This run uses the IHP SG13G2 PDK with a modified .lib file. The gates' delay, capacitance and power values were changed, so the results differ from those of the original IHP SG13G2. The other PDK files (.lef, .gds, wire RC) are unchanged.

`config.mk`:
```
export PLATFORM = ihp-sg13g2
export DESIGN_NAME = data_memory
export DESIGN_NICKNAME = d
export VERILOG_FILES = /design/src/rtl/data_memory.sv
export SDC_FILE = /design/constraint.sdc
export NUM_CORES = 2
export LEC_CHECK = 0
export BUFFER_PORTS_ARGS = -buffer_cell sg13g2_buf_2
export CAP_MARGIN = 5
export CORE_MARGIN = 18
export CORE_UTILIZATION = 55
export DETAILED_ROUTE_END_ITERATION = 16
export GPL_TIMING_DRIVEN = 1
export LIB_FILES = /design/modified/sg13g2_stdcell_typ_1p20V_25C.lib
export PLACE_DENSITY_LB_ADDON = 0.15
export SLEW_MARGIN = 20
export SYNTH_ARGS = -nofsm -noshare
export SYNTH_HDL_FRONTEND = slang
export SYNTH_SLANG_ARGS = --single-unit
```
`constraint.sdc`:
```
create_clock -name clk -period 2.1 [get_ports clk]
set_input_delay 0 -clock clk [delete_from_list [all_inputs] [get_ports clk]]
set_output_delay 0 -clock clk [all_outputs]
set_load 0.05 [all_outputs]
```
`src/rtl/data_memory.sv`:
```
// Word-organised data RAM with combinational read, edge-committed stores,
// sticky fault flag and a committed-store counter. Byte lanes: DATA_MEMORY_BYTE_ACCESS_EN.
module data_memory #(
  parameter int ADDR_WIDTH = 6
) (
  input  logic        clk,
  input  logic        reset,
  input  logic        mem_write,
  input  logic        byte_en,
  input  logic [31:0] addr,
  input  logic [31:0] write_data,
  input  logic        fault_clear,
  output logic [31:0] read_data,
  output logic        fault,
  output logic [15:0] store_count
);
  localparam int DEPTH = 1 << ADDR_WIDTH;

  logic [DEPTH-1:0][31:0]  mem_q;
  logic                    fault_q, fault_d;
  logic [15:0]             count_q, count_d;

  logic [ADDR_WIDTH-1:0]   idx;
  logic [1:0]              lane;
  logic                    byte_acc;
  logic                    oor, misaligned, store_fault, commit;
  logic [31:0]             word, wr_word;

  assign idx  = addr[ADDR_WIDTH+1:2];
  assign lane = addr[1:0];
  assign oor  = |addr[31:ADDR_WIDTH+2];
  assign word = mem_q[idx];

`ifdef DATA_MEMORY_BYTE_ACCESS_EN
  logic [3:0] lane_we;
  assign byte_acc = byte_en;

  // Byte stores replicate the low byte into the addressed lane only.
  always_comb begin
    lane_we = byte_acc ? (4'b0001 << lane) : 4'b1111;
    wr_word = word;
    for (int i = 0; i < 4; i++) begin
      if (lane_we[i]) wr_word[i*8 +: 8] = byte_acc ? write_data[7:0] : write_data[i*8 +: 8];
    end
  end

  always_comb begin
    read_data = 32'h0;
    if (!oor) read_data = byte_acc ? {24'h0, word[{lane, 3'b000} +: 8]} : word;
  end
`else
  logic unused_byte_en;
  assign unused_byte_en = byte_en;
  assign byte_acc       = 1'b0;
  assign wr_word        = write_data;

  always_comb begin
    read_data = 32'h0;
    if (!oor) read_data = word;
  end
`endif

  assign misaligned  = !byte_acc && (lane != 2'b00);
  assign store_fault = mem_write && (oor || misaligned);
  assign commit      = mem_write && !oor && !misaligned;

  // A new faulting store takes priority over a simultaneous clear.
  always_comb begin
    fault_d = fault_q;
    if (fault_clear) fault_d = 1'b0;
    if (store_fault) fault_d = 1'b1;
    count_d = count_q + {15'h0, commit};
  end

  always_ff @(posedge clk or negedge reset) begin
    if (!reset) begin
      mem_q   <= '0;
      fault_q <= 1'b0;
      count_q <= 16'h0;
    end else begin
      if (commit) mem_q[idx] <= wr_word;
      fault_q <= fault_d;
      count_q <= count_d;
    end
  end

  assign fault       = fault_q;
  assign store_count = count_q;
endmodule
```
`ihp-sg13g2_excerpts/config.mk`:
```
# Excerpt of ihp-sg13g2/config.mk
# A value set with ?= is a default, which the design's own settings replace.
export DONT_USE_CELLS += \
sg13g2_lgcp_1 \
sg13g2_sighold \
sg13g2_slgcp_1 \
sg13g2_dfrbp_2
export CORE_MARGIN ?= 17.5
export PLACE_DENSITY ?= 0.65
export MIN_ROUTING_LAYER    ?= Metal2
export MAX_ROUTING_LAYER    ?= Metal5
```
`ihp-sg13g2_excerpts/tech.lef`:
```
# Excerpt of ihp-sg13g2/lef/sg13g2_tech.lef
LAYER Metal1
  TYPE ROUTING ;
  DIRECTION HORIZONTAL ;
  PITCH 0.42 ;
  WIDTH 0.16 ;
END Metal1
LAYER Metal2
  TYPE ROUTING ;
  DIRECTION VERTICAL ;
  PITCH 0.48 ;
  WIDTH 0.20 ;
END Metal2
LAYER Metal3
  TYPE ROUTING ;
  DIRECTION HORIZONTAL ;
  PITCH 0.42 ;
  WIDTH 0.20 ;
END Metal3
LAYER Metal4
  TYPE ROUTING ;
  DIRECTION VERTICAL ;
  PITCH 0.48 ;
  WIDTH 0.20 ;
END Metal4
LAYER Metal5
  TYPE ROUTING ;
  DIRECTION HORIZONTAL ;
  PITCH 0.42 ;
  WIDTH 0.20 ;
END Metal5
# Excerpt of ihp-sg13g2/lef/sg13g2_stdcell.lef
SITE CoreSite
  CLASS CORE ;
  SIZE 0.48 BY 3.78 ;
END CoreSite
```
`ihp-sg13g2_excerpts/setRC.tcl`:
```
# Excerpt of ihp-sg13g2/setRC.tcl
# Resistance in kohm and capacitance in pF, per um of wire. Final timing uses extracted values instead.
set_layer_rc -layer Metal2 -resistance 2.53519E-03 -capacitance 1.69121E-04
set_layer_rc -layer Metal3 -resistance 1.54329E-03 -capacitance 1.82832E-04
set_layer_rc -layer Metal4 -resistance 6.31424E-04 -capacitance 1.66454E-04
set_layer_rc -layer Metal5 -resistance 6.84051E-04 -capacitance 8.57431E-05
set_wire_rc -signal -resistance 2.07259E-03 -capacitance 1.73072E-04
set_wire_rc -clock -resistance 2.48603E-03 -capacitance 1.44812E-04
```
`ihp-sg13g2_excerpts/modified/cells.lib`:
```
/* Modified .lib (not the original IHP SG13G2 values) */
/* Excerpt of the modified library that the flow read. It holds, for a selection of cell families,
   the type with the most total area after synthesis. It also covers part of the worst setup path
   after layout. Delay tables are given for some arcs of that path, cut to the rows and columns near
   its slews and loads. Where several tables fit an arc's edges, the slowest sets its delay; tables
   that set no delay on this path are left out. The other tables are samples, cut to their first
   index points. Everything else is left out. */
/* /design/modified/sg13g2_stdcell_typ_1p20V_25C.lib (modified) */
library (sg13g2_stdcell_typ_1p20V_25C) {
  delay_model : table_lookup;
  capacitive_load_unit (1,pf);
  leakage_power_unit : "1pW";
  time_unit : "1ns";
  voltage_unit : "1V";
  input_threshold_pct_fall : 50;
  input_threshold_pct_rise : 50;
  nom_voltage : 1.2;
  output_threshold_pct_fall : 50;
  output_threshold_pct_rise : 50;
  slew_lower_threshold_pct_fall : 20;
  slew_lower_threshold_pct_rise : 20;
  slew_upper_threshold_pct_fall : 80;
  slew_upper_threshold_pct_rise : 80;
  power_lut_template (POWER_7x7ds1) {
    variable_1 : input_transition_time;
    variable_2 : total_output_net_capacitance;
  }
  lu_table_template (TIMING_DELAY_7x7ds1) {
    variable_1 : input_net_transition;
    variable_2 : total_output_net_capacitance;
  }
  power_lut_template (passive_POWER_7x1ds1) {
    variable_1 : input_transition_time;
  }
  cell (sg13g2_a22oi_1) {
    area : 10.8486;
    cell_leakage_power : 284.673;
    pin (Y) {
      direction : "output";
      function : "!((A1*A2)+(B1*B2))";
      max_capacitance : 0.3;
      timing () {
        related_pin : "A1";
        timing_sense : negative_unate;
        timing_type : combinational;
        cell_rise (TIMING_DELAY_7x7ds1) {
          index_1 ("0.0186, 0.0966, 0.174");
          index_2 ("0.001, 0.0234");
          values ( \
            "0.0389342, 0.133596", \
            "0.0590602, 0.157576", \
            "0.0710284, 0.177537" \
          );
        }
      }
    }
    pin (A1) {
      direction : "input";
      capacitance : 0.00363122;
    }
    pin (A2) {
      direction : "input";
      capacitance : 0.00362196;
    }
    pin (B1) {
      direction : "input";
      capacitance : 0.00355431;
    }
    pin (B2) {
      direction : "input";
      capacitance : 0.00352801;
    }
  }
  cell (sg13g2_and2_1) {
    area : 9.072;
    cell_leakage_power : 213.296;
    pin (X) {
      direction : "output";
      function : "(A*B)";
      max_capacitance : 0.3;
      timing () {
        related_pin : "A";
        timing_sense : positive_unate;
        timing_type : combinational;
        cell_rise (TIMING_DELAY_7x7ds1) {
          index_1 ("0.0186, 0.0966");
          index_2 ("0.001, 0.0234, 0.039");
          values ( \
            "0.0450823, 0.0918558, 0.121574", \
            "0.0669713, 0.114407, 0.144073" \
          );
        }
      }
    }
    pin (A) {
      direction : "input";
      capacitance : 0.0031782;
    }
    pin (B) {
      direction : "input";
      capacitance : 0.00317015;
    }
  }
  cell (sg13g2_buf_1) {
    area : 7.2576;
    pin (X) {
      direction : "output";
      function : "A";
      max_capacitance : 0.3;
      timing () {
        related_pin : "A";
        timing_sense : positive_unate;
        timing_type : combinational;
        cell_rise (TIMING_DELAY_7x7ds1) {
          index_1 ("0.174, 0.3294");
          index_2 ("0.001, 0.0234");
          values ( \
            "0.100674, 0.165656", \
            "0.128921, 0.196623" \
          );
        }
        cell_fall (TIMING_DELAY_7x7ds1) {
          index_1 ("0.174, 0.3294");
          index_2 ("0.108, 0.18");
          values ( \
            "0.341504, 0.496527", \
            "0.371696, 0.526933" \
          );
        }
      }
    }
    pin (A) {
      direction : "input";
      capacitance : 0.00276134;
    }
  }
  cell (sg13g2_buf_8) {
    area : 23.5872;
    cell_leakage_power : 935.132;
    pin (X) {
      direction : "output";
      function : "A";
      max_capacitance : 2.4;
      internal_power () {
        related_pin : "A";
        rise_power (POWER_7x7ds1) {
          index_1 ("0.0186, 0.0966, 0.174");
          index_2 ("0.001, 0.1872, 0.312");
          values ( \
            "0.0232508, 0.0259099, 0.0260445", \
            "0.0227928, 0.0246328, 0.025269", \
            "0.023079, 0.0242477, 0.024393" \
          );
        }
      }
    }
    pin (A) {
      direction : "input";
      capacitance : 0.0104503;
    }
  }
  cell (sg13g2_dfrbpq_1) {
    area : 48.9888;
    cell_leakage_power : 520.726;
    pin (Q) {
      direction : "output";
      function : "IQ";
      max_capacitance : 0.3;
      timing () {
        related_pin : "CLK";
        timing_sense : non_unate;
        timing_type : rising_edge;
        cell_rise (TIMING_DELAY_7x7ds1) {
          index_1 ("0.0186, 0.0966");
          index_2 ("0.001, 0.0234");
          values ( \
            "0.107855, 0.152874", \
            "0.133779, 0.179194" \
          );
        }
      }
    }
    pin (CLK) {
      direction : "input";
      capacitance : 0.0026035;
      internal_power () {
        rise_power (passive_POWER_7x1ds1) {
          index_1 ("0.0186, 0.0966");
          values ( \
            "0.0127038, 0.0122596" \
          );
        }
      }
    }
    pin (D) {
      direction : "input";
      capacitance : 0.00133444;
    }
    pin (RESET_B) {
      direction : "input";
      capacitance : 0.00478146;
    }
    ff (IQ,IQN) {
      clear : "RESET_B'";
      clocked_on : "CLK";
      next_state : "D";
    }
  }
  cell (sg13g2_dlygate4sd3_1) {
    area : 16.3296;
    pin (X) {
      direction : "output";
      function : "A";
      max_capacitance : 0.3;
      timing () {
        related_pin : "A";
        timing_sense : positive_unate;
        timing_type : combinational;
        cell_fall (TIMING_DELAY_7x7ds1) {
          index_1 ("0.0186, 0.0966, 0.174");
          index_2 ("0.001, 0.0234, 0.039");
          values ( \
            "0.348162, 0.42394, 0.46223", \
            "0.390013, 0.465768, 0.503556", \
            "0.425071, 0.500888, 0.53924" \
          );
        }
      }
    }
    pin (A) {
      direction : "input";
      capacitance : 0.00183213;
    }
  }
  cell (sg13g2_inv_1) {
    area : 5.4432;
    cell_leakage_power : 72.4537;
    pin (Y) {
      direction : "output";
      function : "!(A)";
      max_capacitance : 0.3;
      timing () {
        related_pin : "A";
        timing_sense : negative_unate;
        timing_type : combinational;
        cell_rise (TIMING_DELAY_7x7ds1) {
          index_1 ("0.0186, 0.0966");
          index_2 ("0.001, 0.0234");
          values ( \
            "0.0183026, 0.0755582", \
            "0.0354517, 0.113367" \
          );
        }
      }
    }
    pin (A) {
      direction : "input";
      capacitance : 0.00321154;
    }
  }
  cell (sg13g2_mux2_1) {
    area : 18.144;
    cell_leakage_power : 342.411;
    pin (X) {
      direction : "output";
      function : "(!S*A0)+(S*A1)";
      max_capacitance : 0.3;
      timing () {
        related_pin : "S";
        timing_sense : negative_unate;
        timing_type : combinational;
        when : "(A0 * !A1)";
        cell_rise (TIMING_DELAY_7x7ds1) {
          index_1 ("0.3294, 0.6408, 1.263");
          index_2 ("0.001, 0.0234");
          values ( \
            "0.153205, 0.206631", \
            "0.184504, 0.238113", \
            "0.224358, 0.27837" \
          );
        }
      }
      internal_power () {
        related_pin : "S";
        rise_power (POWER_7x7ds1) {
          index_1 ("0.0186, 0.0966, 0.174");
          index_2 ("0.001, 0.0234, 0.039");
          values ( \
            "0.00798756, 0.00832249, 0.00834669", \
            "0.00790718, 0.00822512, 0.00827651", \
            "0.00787972, 0.00813536, 0.00818957" \
          );
        }
      }
    }
    pin (A0) {
      direction : "input";
      capacitance : 0.00342008;
    }
    pin (A1) {
      direction : "input";
      capacitance : 0.00354807;
    }
    pin (S) {
      direction : "input";
      capacitance : 0.00621188;
    }
  }
  cell (sg13g2_nand3_1) {
    area : 9.072;
    cell_leakage_power : 158.676;
    pin (Y) {
      direction : "output";
      function : "!(A*B*C)";
      max_capacitance : 0.3;
      timing () {
        related_pin : "A";
        timing_sense : negative_unate;
        timing_type : combinational;
        cell_fall (TIMING_DELAY_7x7ds1) {
          index_1 ("0.0186, 0.0966, 0.174");
          index_2 ("0.001, 0.0234, 0.039, 0.0648");
          values ( \
            "0.0333865, 0.136985, 0.207713, 0.324454", \
            "0.0527597, 0.164982, 0.236112, 0.353132", \
            "0.0650812, 0.19177, 0.264308, 0.381547" \
          );
        }
      }
    }
    pin (A) {
      direction : "input";
      capacitance : 0.00282217;
    }
    pin (B) {
      direction : "input";
      capacitance : 0.0029493;
    }
    pin (C) {
      direction : "input";
      capacitance : 0.00291959;
    }
  }
  cell (sg13g2_nor2_1) {
    area : 7.2576;
    cell_leakage_power : 131.019;
    pin (Y) {
      direction : "output";
      function : "!(A+B)";
      max_capacitance : 0.3;
    }
    pin (A) {
      direction : "input";
      capacitance : 0.0035576;
    }
    pin (B) {
      direction : "input";
      capacitance : 0.0034153;
    }
  }
  cell (sg13g2_nor2_2) {
    area : 10.8864;
    pin (Y) {
      direction : "output";
      function : "!(A+B)";
      max_capacitance : 0.3;
      timing () {
        related_pin : "A";
        timing_sense : negative_unate;
        timing_type : combinational;
        cell_rise (TIMING_DELAY_7x7ds1) {
          index_1 ("0.0186, 0.0966, 0.174");
          index_2 ("0.0648, 0.108");
          values ( \
            "0.223979, 0.347554", \
            "0.255573, 0.379533", \
            "0.283312, 0.407595" \
          );
        }
      }
    }
    pin (A) {
      direction : "input";
      capacitance : 0.00678988;
    }
    pin (B) {
      direction : "input";
      capacitance : 0.00655705;
    }
  }
  cell (sg13g2_o21ai_1) {
    area : 9.072;
    cell_leakage_power : 179.829;
    pin (Y) {
      direction : "output";
      function : "!((A1+A2)*B1)";
      max_capacitance : 0.3;
      timing () {
        related_pin : "A1";
        timing_sense : negative_unate;
        timing_type : combinational;
        cell_rise (TIMING_DELAY_7x7ds1) {
          index_1 ("0.0186, 0.0966, 0.174");
          index_2 ("0.001, 0.0234, 0.039");
          values ( \
            "0.0481259, 0.161011, 0.238308", \
            "0.0686508, 0.184343, 0.261844", \
            "0.0819965, 0.204311, 0.282095" \
          );
        }
      }
    }
    pin (A1) {
      direction : "input";
      capacitance : 0.00370871;
    }
    pin (A2) {
      direction : "input";
      capacitance : 0.00367466;
    }
    pin (B1) {
      direction : "input";
      capacitance : 0.00353059;
    }
  }
  cell (sg13g2_or3_1) {
    area : 12.7008;
    cell_leakage_power : 175.569;
    pin (X) {
      direction : "output";
      function : "(A+B+C)";
      max_capacitance : 0.3;
      timing () {
        related_pin : "A";
        timing_sense : positive_unate;
        timing_type : combinational;
        cell_rise (TIMING_DELAY_7x7ds1) {
          index_1 ("0.0186, 0.0966, 0.174");
          index_2 ("0.001, 0.0234, 0.039");
          values ( \
            "0.0781132, 0.159958, 0.212847", \
            "0.127585, 0.209907, 0.262748", \
            "0.161219, 0.244863, 0.297658" \
          );
        }
      }
    }
    pin (A) {
      direction : "input";
      capacitance : 0.00236075;
    }
    pin (B) {
      direction : "input";
      capacitance : 0.00230014;
    }
    pin (C) {
      direction : "input";
      capacitance : 0.0021868;
    }
  }
  cell (sg13g2_xnor2_1) {
    area : 14.5152;
    cell_leakage_power : 233.72;
    pin (Y) {
      direction : "output";
      function : "!(A^B)";
      max_capacitance : 0.3;
      timing () {
        related_pin : "A";
        timing_sense : non_unate;
        timing_type : combinational;
        cell_rise (TIMING_DELAY_7x7ds1) {
          index_1 ("0.0186, 0.0966, 0.174");
          index_2 ("0.001, 0.0234, 0.039");
          values ( \
            "0.0609236, 0.208785, 0.309509", \
            "0.0917703, 0.244813, 0.345944", \
            "0.110933, 0.275931, 0.377936" \
          );
        }
      }
    }
    pin (A) {
      direction : "input";
      capacitance : 0.00635262;
    }
    pin (B) {
      direction : "input";
      capacitance : 0.00574979;
    }
  }
}
```
The following results are with the modified .lib, not the original.
Yosys cells after proc, flatten, opt, wreduce, memory -nomap -nowiden
Cells that the tools add are included.
{"block": "word_totals", "register_bits": 2065}
{"block": "op_classes", "add_sub_neg": 1, "magnitude_cmp": 2, "muxes": 8, "n_reduce_logical": 10}
{"cell": "bitwise mux 2048 bit", "count": 1}
{"cell": "binary-select mux 32 bit (select 6 bit)", "count": 1}
{"cell": "demux 32 bit (select 6 bit)", "count": 1}
{"cell": "2-to-1 mux 32 bit", "count": 3}
{"cell": "OR reduction 24 bit", "count": 1}
{"cell": "adder 16 x 1 -> 16 bit", "count": 1}
{"cell": "< comparator 6 x 7 -> 1 bit (second input constant)", "count": 1}
{"cell": ">= comparator 6 x 1 -> 1 bit (second input constant)", "count": 1}
{"cell": "logical AND 1 bit", "count": 4}
{"cell": "nonzero test 2 bit", "count": 2}
{"cell": "zero test 1 bit", "count": 2}
{"cell": "2-to-1 mux 1 bit", "count": 2}
{"cell": "logical OR 1 bit", "count": 1}

Depth between registers and ports, before layout
{"block": "depth", "ltp_word": 5, "ltp_mapped": 12, "mapped_depth_nobuf": 6}

Worst setup path before layout
No wires, ideal clock.
{"block": "synth_timing", "kind": "in2reg", "startpoint": "in addr[8]", "endpoint": "reg mem_q[1249] (netlist bit)", "setup_time_ps": 83, "t_arrival_ps": 1110, "setup_slack_ps": 908, "stages": 10, "path_buffers": 4, "cell_sequence": "nor4_2 and4_1 nand3_1 buf_4 or3_1 buf_4 nor4_2 buf_8 buf_16 mux2_1"}
{"block": "synth_between", "elab_chain_cells": 4}
{"item": "from (decl)", "line_no": "10", "text": "input logic [31:0] addr,"}
{"item": "OR reduction 24 bit", "line_no": "31", "text": "assign oor = |addr[31:ADDR_WIDTH+2];"}
{"item": "zero test 1 bit", "line_no": "65", "text": "assign commit = mem_write && !oor && !misaligned;"}
{"item": "logical AND 1 bit (2 in series)", "line_no": "65"}
{"item": "to (signal, indexed assignment)", "line_no": "81", "text": "if (commit) mem_q[idx] <= wr_word;"}
{"item": "to (decl)", "line_no": "19", "text": "logic [DEPTH-1:0][31:0] mem_q;"}
No other way between the ends.
A chain may end at the register's enable or synchronous reset.

Final worst setup path
{"block": "layout_timing", "startpoint": "in addr[16]", "endpoint": "reg mem_q[1340] (netlist bit)"}
Same word-level chain as after synthesis.

Use of the excerpt's cells after synthesis
{"cell": "dfrbpq_1", "count": 2065, "total_area_um2": 101161.9}
{"cell": "mux2_1", "count": 2364, "total_area_um2": 42892.4}
{"cell": "buf_8", "count": 215, "total_area_um2": 5071.2}
{"cell": "a22oi_1", "count": 338, "total_area_um2": 3666.8}
{"cell": "buf_1", "count": 254, "total_area_um2": 1843.4}
{"cell": "o21ai_1", "count": 137, "total_area_um2": 1242.9}
{"cell": "nand3_1", "count": 103, "total_area_um2": 934.4}
{"cell": "nor2_1", "count": 66, "total_area_um2": 479.0}
{"cell": "and2_1", "count": 52, "total_area_um2": 471.7}
{"cell": "xnor2_1", "count": 13, "total_area_um2": 188.7}
{"cell": "inv_1", "count": 30, "total_area_um2": 163.3}
{"cell": "or3_1", "count": 10, "total_area_um2": 127.0}
{"cell": "nor2_2", "count": 4, "total_area_um2": 43.5}
{"cell": "types not in the excerpt (21)", "count": 1281, "total_area_um2": 19452.2}
{"cell": "all cells", "count": 6932, "total_area_um2": 177738.5}

Cell delays on the worst setup path of the routed design
Loads are pin plus wire capacitance. Wire resistance can move a delay away from a plain table lookup.
{"block": "layout_launch", "kind": "in2reg", "input_arrival_ns": 0.0000}
{"cell": "dlygate4sd3_1", "pins": "A -> X", "edges": "fall -> fall", "input_wire_delay_ns": 0.0000, "input_transition_ns": 0.0001, "fanout": 1, "output_load_pF": 0.0037, "arc_delay_ns": 0.3474}
{"cell": "buf_2", "pins": "A -> X", "edges": "fall -> fall", "input_wire_delay_ns": 0.0000, "input_transition_ns": 0.0378, "fanout": 1, "output_load_pF": 0.0042, "arc_delay_ns": 0.0721}
{"cell": "nor4_1", "pins": "D -> Y", "edges": "fall -> rise", "input_wire_delay_ns": 0.0000, "input_transition_ns": 0.0202, "fanout": 1, "output_load_pF": 0.0038, "arc_delay_ns": 0.1041}
{"cell": "nand3_1", "pins": "B -> Y", "edges": "rise -> fall", "input_wire_delay_ns": 0.0000, "input_transition_ns": 0.1220, "fanout": 1, "output_load_pF": 0.0094, "arc_delay_ns": 0.1067}
{"cell": "buf_2", "pins": "A -> X", "edges": "fall -> fall", "input_wire_delay_ns": 0.0002, "input_transition_ns": 0.0809, "fanout": 5, "output_load_pF": 0.0636, "arc_delay_ns": 0.1641}
{"cell": "dlygate4sd3_1", "pins": "A -> X", "edges": "fall -> fall", "input_wire_delay_ns": 0.0014, "input_transition_ns": 0.1033, "fanout": 1, "output_load_pF": 0.0156, "arc_delay_ns": 0.4421}
{"cell": "nor2_2", "pins": "A -> Y", "edges": "fall -> rise", "input_wire_delay_ns": 0.0004, "input_transition_ns": 0.0740, "fanout": 7, "output_load_pF": 0.0706, "arc_delay_ns": 0.2604}
{"cell": "buf_1", "pins": "A -> X", "edges": "rise -> rise", "input_wire_delay_ns": 0.0052, "input_transition_ns": 0.3210, "fanout": 4, "output_load_pF": 0.0194, "arc_delay_ns": 0.1827}
{"cell": "nand3_1", "pins": "A -> Y", "edges": "rise -> fall", "input_wire_delay_ns": 0.0002, "input_transition_ns": 0.0878, "fanout": 3, "output_load_pF": 0.0374, "arc_delay_ns": 0.2250}
{"cell": "buf_1", "pins": "A -> X", "edges": "fall -> fall", "input_wire_delay_ns": 0.0006, "input_transition_ns": 0.2670, "fanout": 8, "output_load_pF": 0.1280, "arc_delay_ns": 0.3987}
{"cell": "mux2_1", "pins": "S -> X", "edges": "fall -> rise", "input_wire_delay_ns": 0.0081, "input_transition_ns": 0.3860, "fanout": 1, "output_load_pF": 0.0044, "arc_delay_ns": 0.1670}
{"block": "layout_path_end", "t_arrival_ns": 2.4867, "required_time_ns": 2.4807, "setup_slack_ns": -0.0061}

The following results are with the modified .lib, not the original.
==> impl_metrics.py <==
metrics = {
    "run_status": {
        "outcome": "finished with violations",
        "violations": "fanout limit, setup timing",
    },
    "timing": {
        "finalCritPeriodShare": 1.00,
        "fmax_mhz": 475,
        "worstMarginPinSlew_ps": 622,
        "slew_headroom": 0.752,
        "maxSlewViolCount": 0,
        "clock_skew_ps": 12.6,
        "drv_fanout": 1,
        "hold_viol": 0,
        "setup_violations": 11,
        "period_minus_slack_ps": 2110,
        "whs_ps": 151,
        "rsz0062_at_grt": "false",
        "fin_ws_ps": -6.07,
    },
    "global_route": {
        "grt_use_total": 0.160,
        "antenna_found_initial": 1,
        "grt_pass1_wl_um": 646000,
        "overflow": 0,
        "grt_max_degree": 17,
        "grt_pass1_vias": 68800,
    },
    "worst_setup_path": {
        "worstPathMaxFanout": 8,
        "cpPeakStageDelay_ps": 440,
        "r2r_slack_ps": 800,
        "startpoint": "addr[16]",
        "slowest_stage": "dlygate4sd3_1",
        "worst_r2r_path_depth": 6,
        "timing.rr.start": "store_count[1]$_DFF_PN0_",
        "crit_chain": "dlygate4sd3_1 > buf_2 > nor4_1 > nand3_1 > buf_2 > dlygate4sd3_1 > nor2_2 > buf_1 > nand3_1 > buf_1 > mux2_1",
        "r2r-end": "store_count[11]$_DFF_PN0_",
        "cp-end-kind": "register",
        "required_ps": 2480,
        "crit_end": "mem_q[1340]$_DFFE_PN0P_",
        "arrival_ps": 2490,
        "crit_path_start_kind": "primary input",
        "critPathKind": "in2reg",
    },
    "synth": {
        "ys_warn_count": 1,
        "synth_area_per_cell_sq_um": 25.6,
        "synth.distinct_cells": 34,
        "synth_cells": 6932,
        "ys_seq_area_frac": 0.569,
        "syn-cell-area_sq_um": 178000,
        "synth_area_leaders": "dfrbpq_1 (57%), mux2_1 (24%), mux4_1 (3.8%), buf_8 (2.9%), a22oi_1 (2.1%)",
        "synth_ff_type": "dfrbpq_1",
        "synth_seq_cells": 2065,
        "yosysTopAreaCellShare": 0.569,
        "syn-num-nets": 7001,
        "synth.largest_area_cell": "dfrbpq_1",
    },
    "pwr": {
        "max-vdd-ir-drop_mv": 11.5,
        "power_density_nw_per_um2": 463,
        "p_leak_nw": 13100,
    },
    "layout": {
        "drive_gt1_frac": 0.135,
        "fin_util": 0.624,
        "antenna_cells": 0,
        "fin_area_sq_um": 201000,
        "syn_to_final_growth_pct": 12.9,
        "final_cells": 8348,
        "final_common_cell": "mux2_1",
        "final_cell_mix": "mux2_1 (2364), dfrbpq_1 (2065), buf_1 (1063), buf_2 (470), buf_16 (351)",
        "nets": 8408,
    },
    "drt": {
        "wl_metal4_um": 23900,
        "drc": 0,
        "routed-via-count": 66200,
        "wl_metal2_um": 221000,
        "drt-total-wl_um": 469000,
        "via_per_inst": 7.92,
        "ant_nets": 0,
        "highest_layer": "Metal5",
        "drt_iter0_drc": 4967,
        "dr_wl_metal3_um": 223000,
        "dr.pass1.iters": 5,
        "wl_per_cell_um": 56.2,
    },
    "clock_tree": {
        "clkLatencyLatePin_ps": 470,
        "clock-root-buffer": "buf_16",
        "cts_buffers": 340,
        "cts_sinks": 2065,
        "cts_max_level": 6,
        "tritoncts": "built",
        "path_clk_slew_ps": 20,
        "cts_buffer_depth": 4,
    },
    "placed_design": {
        "post-place-cells": 7927,
        "dp_hpwl_um": 347000,
        "placed_area_sq_um": 184000,
        "preCtsSetupSlack_ps": 38.2,
        "port_buffers": 116,
        "gp_congestion": 0.516,
    },
    "hold_path": {
        "hold_path_class": "in2reg",
    },
    "floorplanning": {
        "dieArea_sq_um": 365000,
        "core_area_sq_um": 322000,
        "die_h_um": 604,
        "ioPinCount": 118,
        "die_x_um": 604,
        "start_util": 0.552,
        "num_rows": 150,
        "tap_cells": 0,
    },
    "job": {
        "cap_violations": 0,
    },
}
[flip-flops by register name, summed over array words and instances (netlist names)]
name,cells
mem_q,2048
fault,1
store_count,16
[kinds of logic after synthesis]
kind of cell              share of synthesized area
AOI/OAI and AO/OA                            0.0555
xor gates and xnor gates                    0.00131
buffers and inverters                        0.0638
DFF                                           0.569
muxes                                         0.280
and+or+nand+nor                              0.0305
[routing by layer]
metal,vias up,GRT usage
Metal1,30200,-
Metal2,33500,0.361
Metal3,2323,0.277
Metal4,135,0.0104
Metal5,-,0.000553
[critical path: cells and delay by family]
family                 cells  cell delay (ps)
buffers and inverters      6             1600
and+or+nand+nor            4              690
muxes                      1              170
[final cells by class]
cell class / instances / area, sq um
Clock buffer: 350 / 15800
Fill cell: 14300 / 121000
Inverter: 31 / 171
Multi-Input combinational cell: 4014 / 65200
Timing Repair Buffer: 1887 / 18300
Sequential cell: 2065 / 101000
Clock inverter: 1 / 10.9
[power by group]
part / switching (mW) / internal [mW] / total, mW
logic: 2.37 / 0.876 / 3.24
clock network: 13.1 / 15.3 / 28.4
registers: 0.000334 / 61.3 / 61.3
total: 15.5 / 77.4 / 92.9
[synthesized netlist by cell type (all sizes together), types with 63 or more instances]
cell	number
a22oi	338
buf	822
o21ai	137
a21oi	171
nand3	103
a21o	63
mux2	2364
nand2	83
nor2	70
a221oi	179
dfrbpq	2065
mux4	179
[worst min-delay path by stage]
stage	cells past startpoint	startpoint	slack, ps	endpoint
final	3	write_data[4]	150	mem_q[1668]$_DFFE_PN0P_
after CTS	3	write_data[4]	6	mem_q[1764]$_DFFE_PN0P_
after global routing	3	write_data[13]	10	mem_q[77]$_DFFE_PN0P_
after global placement	2	fault_clear	120	fault$_DFFE_PN0P_
after detailed placement	2	fault_clear	130	fault$_DFFE_PN0P_
after floorplan	1	fault_clear	60	fault$_DFFE_PN0P_
[per-stage QoR]
stage	setup TNS (ps)	power (mW)
global placement	0	64.8
detailed placement	0	64.8
global route	0	94.2
CTS	0	92.5
finish	-35.5	92.9
floorplan	0	63.2
[what timing repair did]
| item | 4_1_cts | 5_1_grt |
|---|---|---|
| setup endpoints to repair | 0 | 16 |
| endpoints found under the hold margin | 1300 | 1 |
| hold buffers | 68 | 1 |
| setup buffers | 0 | 1 |
| gates resized for setup | 0 | 5 |
Power figures use the tool's default switching activity.
